[src/rtl/ttt_tick_scheduler_pkg.sv]
// rtl/ttt_tick_scheduler_pkg.sv - shared widths, saturation constant and saturating add
// Purpose: default widths for the tick scheduler, the saturation ceiling of the
//          token accumulators and a width-generic saturating adder.
// Ports:   none (package).
package ttt_sched_pkg;

  localparam int NUM_REQ_DEF         = 4;
  localparam int NEW_TOKENS_BITS_DEF = 4;
  localparam int TOKENS_BITS_DEF     = 4;
  localparam int DURATION_BITS_DEF   = 4;
  localparam int PRESCALE_BITS_DEF   = 8;

  localparam int unsigned SAT_MAX = (1 << NEW_TOKENS_BITS_DEF) - 1;

  // Adds two operands that each fit in 'bits' bits and clips the result at
  // 2^bits-1. The sum is formed wide, so the carry out of 'bits' is never lost.
  function automatic logic [31:0] sat_add(input logic [31:0] a,
                                          input logic [31:0] b,
                                          input int unsigned bits,
                                          output logic       sat);
    logic [31:0] sum;
    logic [31:0] max;
    sum = a + b;
    max = (32'd1 << bits) - 32'd1;
    sat = (sum > max);
    return sat ? max : sum;
  endfunction

endpackage

[src/rtl/ttt_tick_scheduler_if.sv]
// rtl/ttt_tick_scheduler_if.sv - token requester bus between requesters and scheduler
// Purpose: bundles the per-requester valid/increment signals and the one-hot grant.
// Ports:   req_valid (NUM_REQ), req_good/req_bad (NUM_REQ*NEW_TOKENS_BITS, slice i
//          belongs to requester i), req_ready (NUM_REQ one-hot grant).
//          master = requester side, slave = scheduler side.
interface ttt_tick_scheduler_if
  import ttt_sched_pkg::*;
#(
  parameter int NUM_REQ         = NUM_REQ_DEF,
  parameter int NEW_TOKENS_BITS = NEW_TOKENS_BITS_DEF
);

  logic [NUM_REQ-1:0]                 req_valid;
  logic [NUM_REQ*NEW_TOKENS_BITS-1:0] req_good;
  logic [NUM_REQ*NEW_TOKENS_BITS-1:0] req_bad;
  logic [NUM_REQ-1:0]                 req_ready;

  modport master (output req_valid, output req_good, output req_bad, input req_ready);
  modport slave  (input req_valid, input req_good, input req_bad, output req_ready);

endinterface

[src/rtl/ttt_tick_scheduler_rr_arbiter.sv]
// rtl/ttt_tick_scheduler_rr_arbiter.sv - rotating-priority arbiter with one-hot grant
// Purpose: grants one requesting index per enabled cycle, searching upward from a
//          pointer with wrap-around; the pointer moves past the winner.
// Ports:   clk, reset (sync active-high), en (grant allowed), req[N] (requests),
//          grant[N] (combinational one-hot grant, 0 when en=0 or no request).
module ttt_rr_arbiter
  import ttt_sched_pkg::*;
#(
  parameter int N = NUM_REQ_DEF
) (
  input  logic         clk,
  input  logic         reset,
  input  logic         en,
  input  logic [N-1:0] req,
  output logic [N-1:0] grant
);

  localparam int PW = (N > 1) ? $clog2(N) : 1;

  logic [PW-1:0] ptr_q;
  logic [PW-1:0] ptr_d;

  always_comb begin
    int   idx;
    logic found;
    idx   = 0;
    found = 1'b0;
    grant = '0;
    ptr_d = ptr_q;
    for (int k = 0; k < N; k++) begin
      idx = int'(ptr_q) + k;
      if (idx >= N) idx = idx - N;
      if (en && !found && req[idx]) begin
        found      = 1'b1;
        grant[idx] = 1'b1;
        ptr_d      = (idx == N - 1) ? PW'(0) : PW'(idx + 1);
      end
    end
  end

  always_ff @(posedge clk) begin
    if (reset) ptr_q <= '0;
    else       ptr_q <= ptr_d;
  end

endmodule

[src/rtl/ttt_tick_scheduler.sv]
// rtl/ttt_tick_scheduler.sv - prescaled tick generator with arbitrated token accumulation
// Purpose: divides clk into a one-cycle tick, accumulates good/bad token increments
//          granted by a round-robin arbiter into saturating window totals, and
//          presents those totals plus shadowed configuration to the core on tick.
// Ports:   clk, reset (sync active-high), enable (freeze when low), prescale (period-1),
//          req (requester bus, slave side), cfg_good_thr/cfg_bad_thr/cfg_duration
//          (staged config), tick, new_good_tokens/new_bad_tokens (window totals, 0
//          off-tick), good_thr/bad_thr/duration (shadowed config), overflow.
module ttt_tick_scheduler
  import ttt_sched_pkg::*;
#(
  parameter int NUM_REQ         = NUM_REQ_DEF,
  parameter int NEW_TOKENS_BITS = NEW_TOKENS_BITS_DEF,
  parameter int TOKENS_BITS     = TOKENS_BITS_DEF,
  parameter int DURATION_BITS   = DURATION_BITS_DEF,
  parameter int PRESCALE_BITS   = PRESCALE_BITS_DEF
) (
  input  logic                       clk,
  input  logic                       reset,
  input  logic                       enable,
  input  logic [PRESCALE_BITS-1:0]   prescale,
  ttt_tick_scheduler_if.slave        req,
  input  logic [TOKENS_BITS-1:0]     cfg_good_thr,
  input  logic [TOKENS_BITS-1:0]     cfg_bad_thr,
  input  logic [DURATION_BITS-1:0]   cfg_duration,
  output logic                       tick,
  output logic [NEW_TOKENS_BITS-1:0] new_good_tokens,
  output logic [NEW_TOKENS_BITS-1:0] new_bad_tokens,
  output logic [TOKENS_BITS-1:0]     good_thr,
  output logic [TOKENS_BITS-1:0]     bad_thr,
  output logic [DURATION_BITS-1:0]   duration,
  output logic                       overflow
);

  localparam int NTB = NEW_TOKENS_BITS;

  logic [NUM_REQ-1:0]       grant;
  logic [PRESCALE_BITS-1:0] cnt_q, cnt_d;
  logic [NTB-1:0]           acc_good_q, acc_good_d;
  logic [NTB-1:0]           acc_bad_q, acc_bad_d;
  logic                     sat_q, sat_d;
  logic                     tick_q, tick_d;
  logic [NTB-1:0]           new_good_q, new_good_d;
  logic [NTB-1:0]           new_bad_q, new_bad_d;
  logic                     overflow_q, overflow_d;
  logic [TOKENS_BITS-1:0]   good_thr_q, good_thr_d;
  logic [TOKENS_BITS-1:0]   bad_thr_q, bad_thr_d;
  logic [DURATION_BITS-1:0] duration_q, duration_d;

  logic                     terminal;
  logic                     xfer;
  logic [NTB-1:0]           inc_good, inc_bad;
  logic [31:0]              good_sum, bad_sum;
  logic                     good_sat, bad_sat;
  logic [NTB-1:0]           acc_good_nx, acc_bad_nx;
  logic                     sat_nx;
  logic                     unused_sum_hi;

  ttt_rr_arbiter #(.N(NUM_REQ)) u_arb (
    .clk   (clk),
    .reset (reset),
    .en    (enable),
    .req   (req.req_valid),
    .grant (grant)
  );

  assign req.req_ready = grant;

  // Grant is already gated by enable and by valid, so any grant bit is a transfer.
  always_comb begin
    inc_good = '0;
    inc_bad  = '0;
    for (int i = 0; i < NUM_REQ; i++) begin
      if (grant[i]) begin
        inc_good = inc_good | req.req_good[i*NTB +: NTB];
        inc_bad  = inc_bad  | req.req_bad[i*NTB +: NTB];
      end
    end
  end

  assign xfer     = |(req.req_valid & grant);
  assign terminal = enable && (cnt_q == prescale);

  always_comb begin
    good_sat = 1'b0;
    bad_sat  = 1'b0;
    good_sum = sat_add(32'(acc_good_q), 32'(inc_good), NTB, good_sat);
    bad_sum  = sat_add(32'(acc_bad_q),  32'(inc_bad),  NTB, bad_sat);
  end

  assign unused_sum_hi = ^{good_sum[31:NTB], bad_sum[31:NTB]};

  // Window state as it stands after this cycle's transfer, so a transfer in the
  // terminal cycle lands in the closing window.
  assign acc_good_nx = xfer ? good_sum[NTB-1:0] : acc_good_q;
  assign acc_bad_nx  = xfer ? bad_sum[NTB-1:0]  : acc_bad_q;
  assign sat_nx      = sat_q | (xfer & (good_sat | bad_sat));

  always_comb begin
    cnt_d      = cnt_q;
    acc_good_d = acc_good_nx;
    acc_bad_d  = acc_bad_nx;
    sat_d      = sat_nx;
    tick_d     = 1'b0;
    new_good_d = '0;
    new_bad_d  = '0;
    overflow_d = 1'b0;
    good_thr_d = good_thr_q;
    bad_thr_d  = bad_thr_q;
    duration_d = duration_q;

    // Counter wraps naturally at 2^PRESCALE_BITS if prescale drops below it.
    if (enable) cnt_d = cnt_q + 1'b1;

    if (terminal) begin
      cnt_d      = '0;
      tick_d     = 1'b1;
      new_good_d = acc_good_nx;
      new_bad_d  = acc_bad_nx;
      overflow_d = sat_nx;
      good_thr_d = cfg_good_thr;
      bad_thr_d  = cfg_bad_thr;
      duration_d = cfg_duration;
      acc_good_d = '0;
      acc_bad_d  = '0;
      sat_d      = 1'b0;
    end
  end

  always_ff @(posedge clk) begin
    if (reset) begin
      cnt_q      <= '0;
      acc_good_q <= '0;
      acc_bad_q  <= '0;
      sat_q      <= 1'b0;
      tick_q     <= 1'b0;
      new_good_q <= '0;
      new_bad_q  <= '0;
      overflow_q <= 1'b0;
      good_thr_q <= '0;
      bad_thr_q  <= '0;
      duration_q <= '0;
    end else begin
      cnt_q      <= cnt_d;
      acc_good_q <= acc_good_d;
      acc_bad_q  <= acc_bad_d;
      sat_q      <= sat_d;
      tick_q     <= tick_d;
      new_good_q <= new_good_d;
      new_bad_q  <= new_bad_d;
      overflow_q <= overflow_d;
      good_thr_q <= good_thr_d;
      bad_thr_q  <= bad_thr_d;
      duration_q <= duration_d;
    end
  end

  assign tick            = tick_q;
  assign new_good_tokens = new_good_q;
  assign new_bad_tokens  = new_bad_q;
  assign overflow        = overflow_q;
  assign good_thr        = good_thr_q;
  assign bad_thr         = bad_thr_q;
  assign duration        = duration_q;

endmodule

[src/flat_wrapper.sv]
// flat-port wrapper written by rule: the top's interface ports become plain ports
module ttt_tick_scheduler_flat import ttt_sched_pkg::*;
#(
  parameter int NUM_REQ         = NUM_REQ_DEF,
  parameter int NEW_TOKENS_BITS = NEW_TOKENS_BITS_DEF,
  parameter int TOKENS_BITS     = TOKENS_BITS_DEF,
  parameter int DURATION_BITS   = DURATION_BITS_DEF,
  parameter int PRESCALE_BITS   = PRESCALE_BITS_DEF
)
  (clk, reset, enable, prescale, cfg_good_thr, cfg_bad_thr, cfg_duration, tick, new_good_tokens, new_bad_tokens, good_thr, bad_thr, duration, overflow, req_req_valid, req_req_good, req_req_bad, req_req_ready);
  ttt_tick_scheduler_if #(.NUM_REQ(NUM_REQ), .NEW_TOKENS_BITS(NEW_TOKENS_BITS)) req_i ();
  input  logic clk;
  input  logic reset;
  input  logic enable;
  input  logic [PRESCALE_BITS-1:0] prescale;
  input  logic [TOKENS_BITS-1:0] cfg_good_thr;
  input  logic [TOKENS_BITS-1:0] cfg_bad_thr;
  input  logic [DURATION_BITS-1:0] cfg_duration;
  output logic tick;
  output logic [NEW_TOKENS_BITS-1:0] new_good_tokens;
  output logic [NEW_TOKENS_BITS-1:0] new_bad_tokens;
  output logic [TOKENS_BITS-1:0] good_thr;
  output logic [TOKENS_BITS-1:0] bad_thr;
  output logic [DURATION_BITS-1:0] duration;
  output logic overflow;
  input wire logic [$bits(req_i.req_valid)-1:0] req_req_valid;
  input wire logic [$bits(req_i.req_good)-1:0] req_req_good;
  input wire logic [$bits(req_i.req_bad)-1:0] req_req_bad;
  output wire logic [$bits(req_i.req_ready)-1:0] req_req_ready;
  assign req_i.req_valid = req_req_valid;
  assign req_i.req_good = req_req_good;
  assign req_i.req_bad = req_req_bad;
  assign req_req_ready = req_i.req_ready;
  ttt_tick_scheduler #(.NUM_REQ(NUM_REQ), .NEW_TOKENS_BITS(NEW_TOKENS_BITS), .TOKENS_BITS(TOKENS_BITS), .DURATION_BITS(DURATION_BITS), .PRESCALE_BITS(PRESCALE_BITS)) u_core (.clk(clk), .reset(reset), .enable(enable), .prescale(prescale), .req(req_i), .cfg_good_thr(cfg_good_thr), .cfg_bad_thr(cfg_bad_thr), .cfg_duration(cfg_duration), .tick(tick), .new_good_tokens(new_good_tokens), .new_bad_tokens(new_bad_tokens), .good_thr(good_thr), .bad_thr(bad_thr), .duration(duration), .overflow(overflow));
endmodule
[config.mk]
export PLATFORM = asap7
export DESIGN_NAME = ttt_tick_scheduler_flat
export DESIGN_NICKNAME = d
export VERILOG_FILES = /design/src/rtl/ttt_tick_scheduler_pkg.sv /design/src/rtl/ttt_tick_scheduler_if.sv /design/src/rtl/ttt_tick_scheduler_rr_arbiter.sv /design/src/rtl/ttt_tick_scheduler.sv /design/src/flat_wrapper.sv
export SDC_FILE = /design/constraint.sdc
export NUM_CORES = 1
export LEC_CHECK = 0
export BUFFER_PORTS_ARGS = -buffer_cell BUFx2_ASAP7_75t_R
export CORE_ASPECT_RATIO = 2
export CORE_MARGIN = 0.5
export CORE_UTILIZATION = 54
export CORNER = WC
export CTS_CLUSTER_DIAMETER = 15
export DETAILED_ROUTE_END_ITERATION = 7
export PLACE_DENSITY_LB_ADDON = 0.3
export SLEW_MARGIN = 30
export SYNTH_ARGS = -nofsm -noshare
export SYNTH_HDL_FRONTEND = slang
export SYNTH_HIERARCHICAL = 1
export SYNTH_MINIMUM_KEEP_SIZE = 0
export SYNTH_SLANG_ARGS = --single-unit
[constraint.sdc]
# times in ps, capacitances in fF
create_clock -name clk -period 1110 [get_ports clk]
set_input_delay 166.5 -clock clk [delete_from_list [all_inputs] [get_ports clk]]
set_output_delay 166.5 -clock clk [all_outputs]
set_load 2 [all_outputs]
==> flow_summary.json, run 1 <==
{
  "status": "complete, no violations",
  "syn_area_um2": 39.9,
  "rsz0062_at_grt": "false",
  "ys_seq_area_share_pct": 30.0,
  "skew_ps": 5.38,
  "p_sw_w": 0.0000644,
  "cellPowerDensity_nw_per_um2": 3500,
  "crit_type": "reg -> reg",
  "yosys_warnings": 34,
  "htreeDepth": 2,
  "fill_cells": 399,
  "dp.cells": 455,
  "dieArea_um2": 93.1,
  "clock_latency_ps": 80,
  "syn-mean-instance-area_um2": 0.131,
  "wl_um": 679,
  "viasPerCell": 6.13,
  "ys_top_cells_by_area": "DFFHQNx1 (30%), OA211x2 (5.6%), BUFx6f (5.1%)",
  "root_buffer": "BUFx4",
  "io_pins": 85,
  "worstPathBufferInverterCount": 1,
  "cts_tree": "done",
  "report.final.slew_viol_count": 0,
  "globalplace.congestion": 0.551,
  "path_clk_slew_ps": 34,
  "grt_pass1_vias": 2884,
  "m4_wirelength_um": 39,
  "cpMaxStageDelayCell": "DFFHQNx1",
  "core-area_um2": 71.2,
  "p_int_w": 0.0000967,
  "cp.arrival_ps": 965,
  "nets": 435,
  "synth_cells": 304,
  "grt_max_degree": 27,
  "setup-violations-final": 0,
  "cts_buffer_depth": 2,
  "crit_path_start_kind": "register",
  "initial_utilization_pct": 56.0,
  "async_reset_ff_share_pct": 0,
  "period_needed_ps": 886,
  "cts_setup_buffers": 0,
  "drt-m2-wl_um": 217,
  "hpwl_um": 570,
  "crit_cells": 14,
  "yosysMostFrequentCell": "DFFHQNx1",
  "critPathCaptureType": "register",
  "clkPwrFrac_pct": 12.5,
  "worstMarginPinSlew_ps": 175,
  "die_h_um": 13.2,
  "num_rows": 44,
  "pwr-share-comb_pct": 59.5,
  "pwr-share-seq_pct": 28.0,
  "p_leak_nw": 536,
  "r2r_cells": 14,
  "slowest_delay_ps": 131,
  "post_dp_cell_area_um2": 45.4,
  "cp_max_fo": 13,
  "ant_nets": 0,
  "cts-hold-fix-buffers": 0,
  "multiInputGateArea_um2": 22.9,
  "path_cells": "INVx4 -> OA211x2 -> OR3x1 -> AND5x1 -> AO21x1 -> OA22x2 -> AO22x1 -> AOI221x1 -> OR2x2 -> FAx1 -> OA33x2 -> AO32x1 -> OR3x1 -> AND3x1",
  "synth_flop_cell": "DFFHQNx1",
  "die_w_um": 7.08,
  "n_antenna_cell": 0,
  "max_freq_ghz": 1.13,
  "drt-initial-drc-count": 29,
  "numClockSinks": 41,
  "ir_drop_uv": 858,
  "period_share_pct": 79.8,
  "cts_resized": 0,
  "ys_types": 41,
  "areaGrowthSynthToFinish_pct": 15.9,
  "grt-ovfl-total": 0,
  "drive_gt1_share_pct": 44.9,
  "cap_viol_max_count": 0,
  "syn_nets": 365,
  "grt_use_total_pct": 9.25,
  "switching_share_pct": 39.8,
  "synth_area_leader_cell": "DFFHQNx1",
  "slew_headroom_pct": 45.3,
  "path_common_cell": "OR3x1",
  "grt_pass1_wl_mm": 1.12,
  "drt_first_pass_iters": 3,
  "port_buffers": 84,
  "regArea_um2": 12.0,
  "final_cell_count_no_fill": 462,
  "min_delay_path_depth": 2,
  "fin_tns_setup_ps": 0,
  "ys_ff_latch": 41,
  "wl_per_cell_um": 1.47,
  "path_delay_family": "compound AO/OA/AOI/OAI gates",
  "wl_m3_um": 397,
  "dr.max_layer_used": "M5",
  "drcViolationCount": 0,
  "cts_inserted_buffers": 5,
  "crit_required_ps": 1188,
  "yosys.area.top_type_share_pct": 30.0,
  "final_area_um2": 46.2,
  "hp-class": "reg -> reg",
  "synthTopCellsByCount": "DFFHQNx1 (41), INVx1 (35), NOR2x1 (19), OA211x2 (19)",
  "vias": 2832,
  "hold_viol_final": 0
}
power groups by stage:
stage               Combinational, W  Sequential, W  Clock [W]
finish                     0.0000962      0.0000452  0.0000202
global route                0.000101      0.0000455  0.0000214
CTS                        0.0000963      0.0000453  0.0000203
detailed placement         0.0000963      0.0000465          0
global placement           0.0000949      0.0000466          0
floorplan                  0.0000866      0.0000463          0
final cells by class:
class                   count  area share [%]
clock buffers               6            1.55
clock inverters             1           0.158
inverters                  39            3.88
multi-input cells         201            49.4
flip-flops and latches     41            25.9
well taps                  88            5.55
repair buffers             86            13.6
cell families (layout without fill, tap and decap cells):
logic type,Yosys count,after routing,share of synthesized area [%]
buf+inv,62,132,12.7
fa+ha+maj,2,2,1.02
simple gates,111,111,26.4
flops,41,41,30.0
compound gates,76,76,24.9
xor+xnor,12,12,4.97
worst reg2reg max path, stage by stage (launching register included):
cell      delay, ps
DFFHQNx1        131
INVx4            48
OA211x2          80
OR3x1            62
AND5x1           42
AO21x1           37
OA22x2           57
AO22x1           50
AOI221x1         38
OR2x2            44
FAx1             60
OA33x2           79
AO32x1           71
OR3x1            57
AND3x1           28
state kept, by name, indices dropped and copies added (netlist names):
register and cells:
u_core/sat_q 1, u_core/u_arb/ptr_q 2, u_core/acc_good_q 4, u_core/new_bad_tokens 4, u_core/tick 1, u_core/duration 4, u_core/good_thr 4, u_core/overflow 1
u_core/acc_bad_q 4, u_core/new_good_tokens 4, u_core/cnt_q 8, u_core/bad_thr 4
per-stage QoR:
| step | total power [W] | hold slack [ps] | util (%) | setup WS (ps) |
|---|---|---|---|---|
| after floorplan | 0.000133 | 99.4 | - | 215 |
| after global placement | 0.000141 | 102 | 63.8 | 189 |
| after detailed placement | 0.000143 | 103 | 63.8 | 180 |
| after CTS | 0.000162 | 105 | 64.9 | 225 |
| after global routing | 0.000168 | 110 | 64.9 | 193 |
| final | 0.000162 | 104 | 64.9 | 224 |
layout by cell type (no fill, tap or decap), drive strengths merged:
master / instances
AND2: 11
AND3: 16
AND4: 3
AND5: 3
AO21: 7
AO211: 1
AO22: 14
AO221: 3
AO32: 1
AOI21: 1
AOI211: 3
AOI22: 2
AOI221: 2
BUF: 92
DFFHQN: 41
FA: 2
INV: 40
NAND2: 19
NOR2: 19
NOR3: 5
OA21: 8
OA211: 19
OA22: 4
OA31: 4
OA33: 1
OAI21: 6
OR2: 11
OR3: 18
OR4: 3
OR5: 3
XNOR2: 10
XOR2: 2
routing by layer:
layer	global-route usage, %	vias to the layer above
M1	-	1182
M2	16.3	1481
M3	22.0	136
M4	1.64	33
M5	4.00	0
M6	0	0
M7	0	-
worst paths after layout:
| path | slack (ps) | to | from |
|---|---|---|---|
| max | 224 | u_core/sat_q | u_core/u_arb/ptr_q[1] |
| min | 104 | u_core/acc_bad_q[3] | u_core/acc_bad_q[3] |
| max reg2reg | 224 | u_core/sat_q | u_core/u_arb/ptr_q[1] |
| min reg2reg | 104 | u_core/acc_bad_q[3] | u_core/acc_bad_q[3] |
Power figures use the tool's default switching activity.
==> run 2: changes to the inputs <==
Settings changed: ABC_AREA from default to 1, CORE_UTILIZATION 54 to 55.
Clock period 1110 ps to 880 ps, I/O delays scaled along.
==> run 2 against run 1 <==
Compared with the run above:
- via count rose by 17%
- worst setup slack lost 190 ps
- fmax is 4.8% higher
- register-to-register slack worse by 190 ps
- count of clock-buffer cells in the layout fell by 1
- total power grew 66%
- global-route usage grew 1.5 points
- sequential cell count is the same
- non-clock buffer count rose by 7
- sequential share of layout area shrank 3.9 points
- clock power up 25%
- critical path depth grew 4
- critical endpoint is now u_core/new_good_tokens[0]
- highest routed layer unchanged
==> flow_summary.json, run 2 <==
{
  "cpMaxStageDelayCell": "DFFHQNx1",
  "cts_tree": "done",
  "htreeDepth": 2,
  "cts_inserted_buffers": 5,
  "ant_nets": 0,
  "pwr-share-seq_pct": 21.9,
  "synthTopCellsByCount": "INVx1 (68), NAND2x1 (59), DFFHQNx1 (41), OAI21x1 (35), AOI21x1 (33)",
  "initial_utilization_pct": 56.6,
  "path_clk_slew_ps": 40,
  "period_needed_ps": 846,
  "max_freq_ghz": 1.18,
  "critPathCaptureType": "register",
  "cp_max_fo": 11,
  "crit_path_start_kind": "register",
  "synth_cells": 387,
  "ys_ff_latch": 41,
  "hp-class": "in -> reg",
  "final_common_cell": "BUFx2",
  "skew_ps": 5.94,
  "ir_drop_uv": 1310,
  "pwr-share-comb_pct": 68.7,
  "period_share_pct": 96.1,
  "yosysMostFrequentCell": "INVx1",
  "drt-initial-drc-count": 28,
  "cts-hold-fix-buffers": 0,
  "report.final.slew_viol_count": 0,
  "regArea_um2": 12.0,
  "core-area_um2": 81.5,
  "clock_latency_ps": 83,
  "fill_cells": 483,
  "slew_headroom_pct": 41.1,
  "path_cells": "BUFx2 -> NAND2x1 -> OAI21x1 -> OAI21x1 -> NOR2x2 -> NAND2x2 -> INVx2 -> AO22x1 -> AOI21x1 -> OAI21x1 -> AO22x1 -> NOR2x1 -> OR2x2 -> FAx1 -> INVx1 -> AOI21x1 -> OAI21x1 -> AOI21x1",
  "top_register": "u_core/cnt_q",
  "syn_nets": 448,
  "crit_required_ps": 954,
  "vias": 3326,
  "synth_area_leader_cell": "DFFHQNx1",
  "drive_gt1_share_pct": 32.1,
  "cap_viol_max_count": 0,
  "clkPwrFrac_pct": 9.4,
  "grt_max_degree": 23,
  "die_h_um": 14.0,
  "post_dp_cell_area_um2": 53.7,
  "grt_pass1_wl_mm": 1.44,
  "rsz0062_at_grt": "false",
  "ys_types": 34,
  "grt-ovfl-total": 0,
  "globalplace.congestion": 0.548,
  "hold_viol_final": 0,
  "drt_first_pass_iters": 3,
  "slowest_delay_ps": 105,
  "root_buffer": "BUFx4",
  "final_area_um2": 54.5,
  "hpwl_um": 734,
  "fin_tns_setup_ps": 0,
  "cts_setup_buffers": 0,
  "grt_pass1_vias": 3573,
  "yosys.area.top_type_share_pct": 25.9,
  "switching_share_pct": 51.0,
  "ys_top_cells_by_area": "DFFHQNx1 (26%), NAND2x1 (11%), OAI21x1 (8.8%)",
  "wl_per_cell_um": 1.51,
  "cellPowerDensity_nw_per_um2": 4930,
  "worstMarginPinSlew_ps": 188,
  "ys_seq_area_share_pct": 25.9,
  "async_reset_ff_share_pct": 0,
  "syn_area_um2": 46.2,
  "cts_resized": 0,
  "dieArea_um2": 104,
  "crit_type": "reg -> reg",
  "numClockSinks": 41,
  "setup-violations-final": 0,
  "cts_buffer_depth": 2,
  "wl_um": 860,
  "drcViolationCount": 0,
  "p_int_w": 0.000131,
  "viasPerCell": 5.86,
  "final_cell_mix": "BUFx2 (93), INVx1 (68), NAND2x1 (59)",
  "io_pins": 85,
  "p_sw_w": 0.000137,
  "num_rows": 47,
  "nets": 534,
  "p_leak_nw": 615,
  "synth_flop_cell": "DFFHQNx1",
  "grt_use_total_pct": 10.8,
  "n_antenna_cell": 0,
  "port_buffers": 84,
  "multiInputGateArea_um2": 28.8,
  "syn-mean-instance-area_um2": 0.119,
  "path_common_cell": "OAI21x1",
  "areaGrowthSynthToFinish_pct": 18.0,
  "cp.arrival_ps": 920,
  "status": "complete, no violations",
  "yosys_warnings": 34,
  "largest_register_ffs": 8,
  "die_w_um": 7.48
}
run 2: power groups by stage:
| stage | Combinational, W | Sequential, W | Clock (W) |
|---|---|---|---|
| final | 0.000185 | 0.0000587 | 0.0000253 |
| after detailed placement | 0.000185 | 0.0000606 | 0 |
| after floorplan | 0.000176 | 0.0000590 | 0 |
| after global routing | 0.000193 | 0.0000591 | 0.0000269 |
| after global placement | 0.000181 | 0.0000605 | 0 |
| after CTS | 0.000185 | 0.0000587 | 0.0000258 |
run 2: per-layer routing:
layer,part of all wire (%),vias to the layer above,GRT usage (%),wire (um)
M1,-,1395,-,-
M2,31,1719,17.7,270
M3,56,144,25.8,485
M4,5.1,68,2.53,44
M5,6.9,0,5.48,59
M6,0,0,0,0
M7,0,-,0,0
run 2: kinds of logic after synthesis:
| family | after synthesis | share of synthesized area [%] |
|---|---|---|
| DFF | 41 | 25.9 |
| and+or+nand+nor | 143 | 31.8 |
| adders and majority gates | 2 | 0.884 |
| xor gates and xnor gates | 9 | 3.13 |
| buffers and inverters | 90 | 11.8 |
| AOI/OAI and AO/OA | 102 | 26.5 |
run 2: layout make-up:
class,count,area share (%)
clock buffer,5,0.936
clock inverter,3,0.482
inverter,76,6.37
multi-input combinational,256,52.8
sequential,41,21.9
tap,94,5.03
timing repair buffer,93,12.4
run 2: worst paths after layout:
kind	cells after the start	startpoint	end	slack [ps]
worst max-delay path	18	u_core/u_arb/ptr_q[0]	u_core/new_good_tokens[0]	34
worst min-delay path	3	cfg_bad_thr[0]	u_core/bad_thr[0]	71
worst max register to register	18	u_core/u_arb/ptr_q[0]	u_core/new_good_tokens[0]	34
worst min register to register	1	u_core/acc_good_q[3]	u_core/new_good_tokens[3]	83
run 2: worst max-delay path, delay by kind of cell (launching register included):
family | cells | cell delay (ps)
compound gates | 9 | 397
buf+inv | 3 | 117
fa+ha+maj | 1 | 40
flops | 1 | 105
simple gates | 5 | 171
run 2: stage by stage:
stage          std cells  utilization [%]  hold slack, ps  total power (W)  setup slack (ps)
5_1_grt              568             66.8            66.8         0.000279              5.84
2_1_floorplan        387                -            85.3         0.000235               114
3_3_place_gp         560             65.9            87.1         0.000242              66.2
4_1_cts              568             66.8            68.8         0.000269              38.4
6_report             568             66.8            70.8         0.000269              34.4
3_5_place_dp         560             65.9            88.8         0.000245              49.6
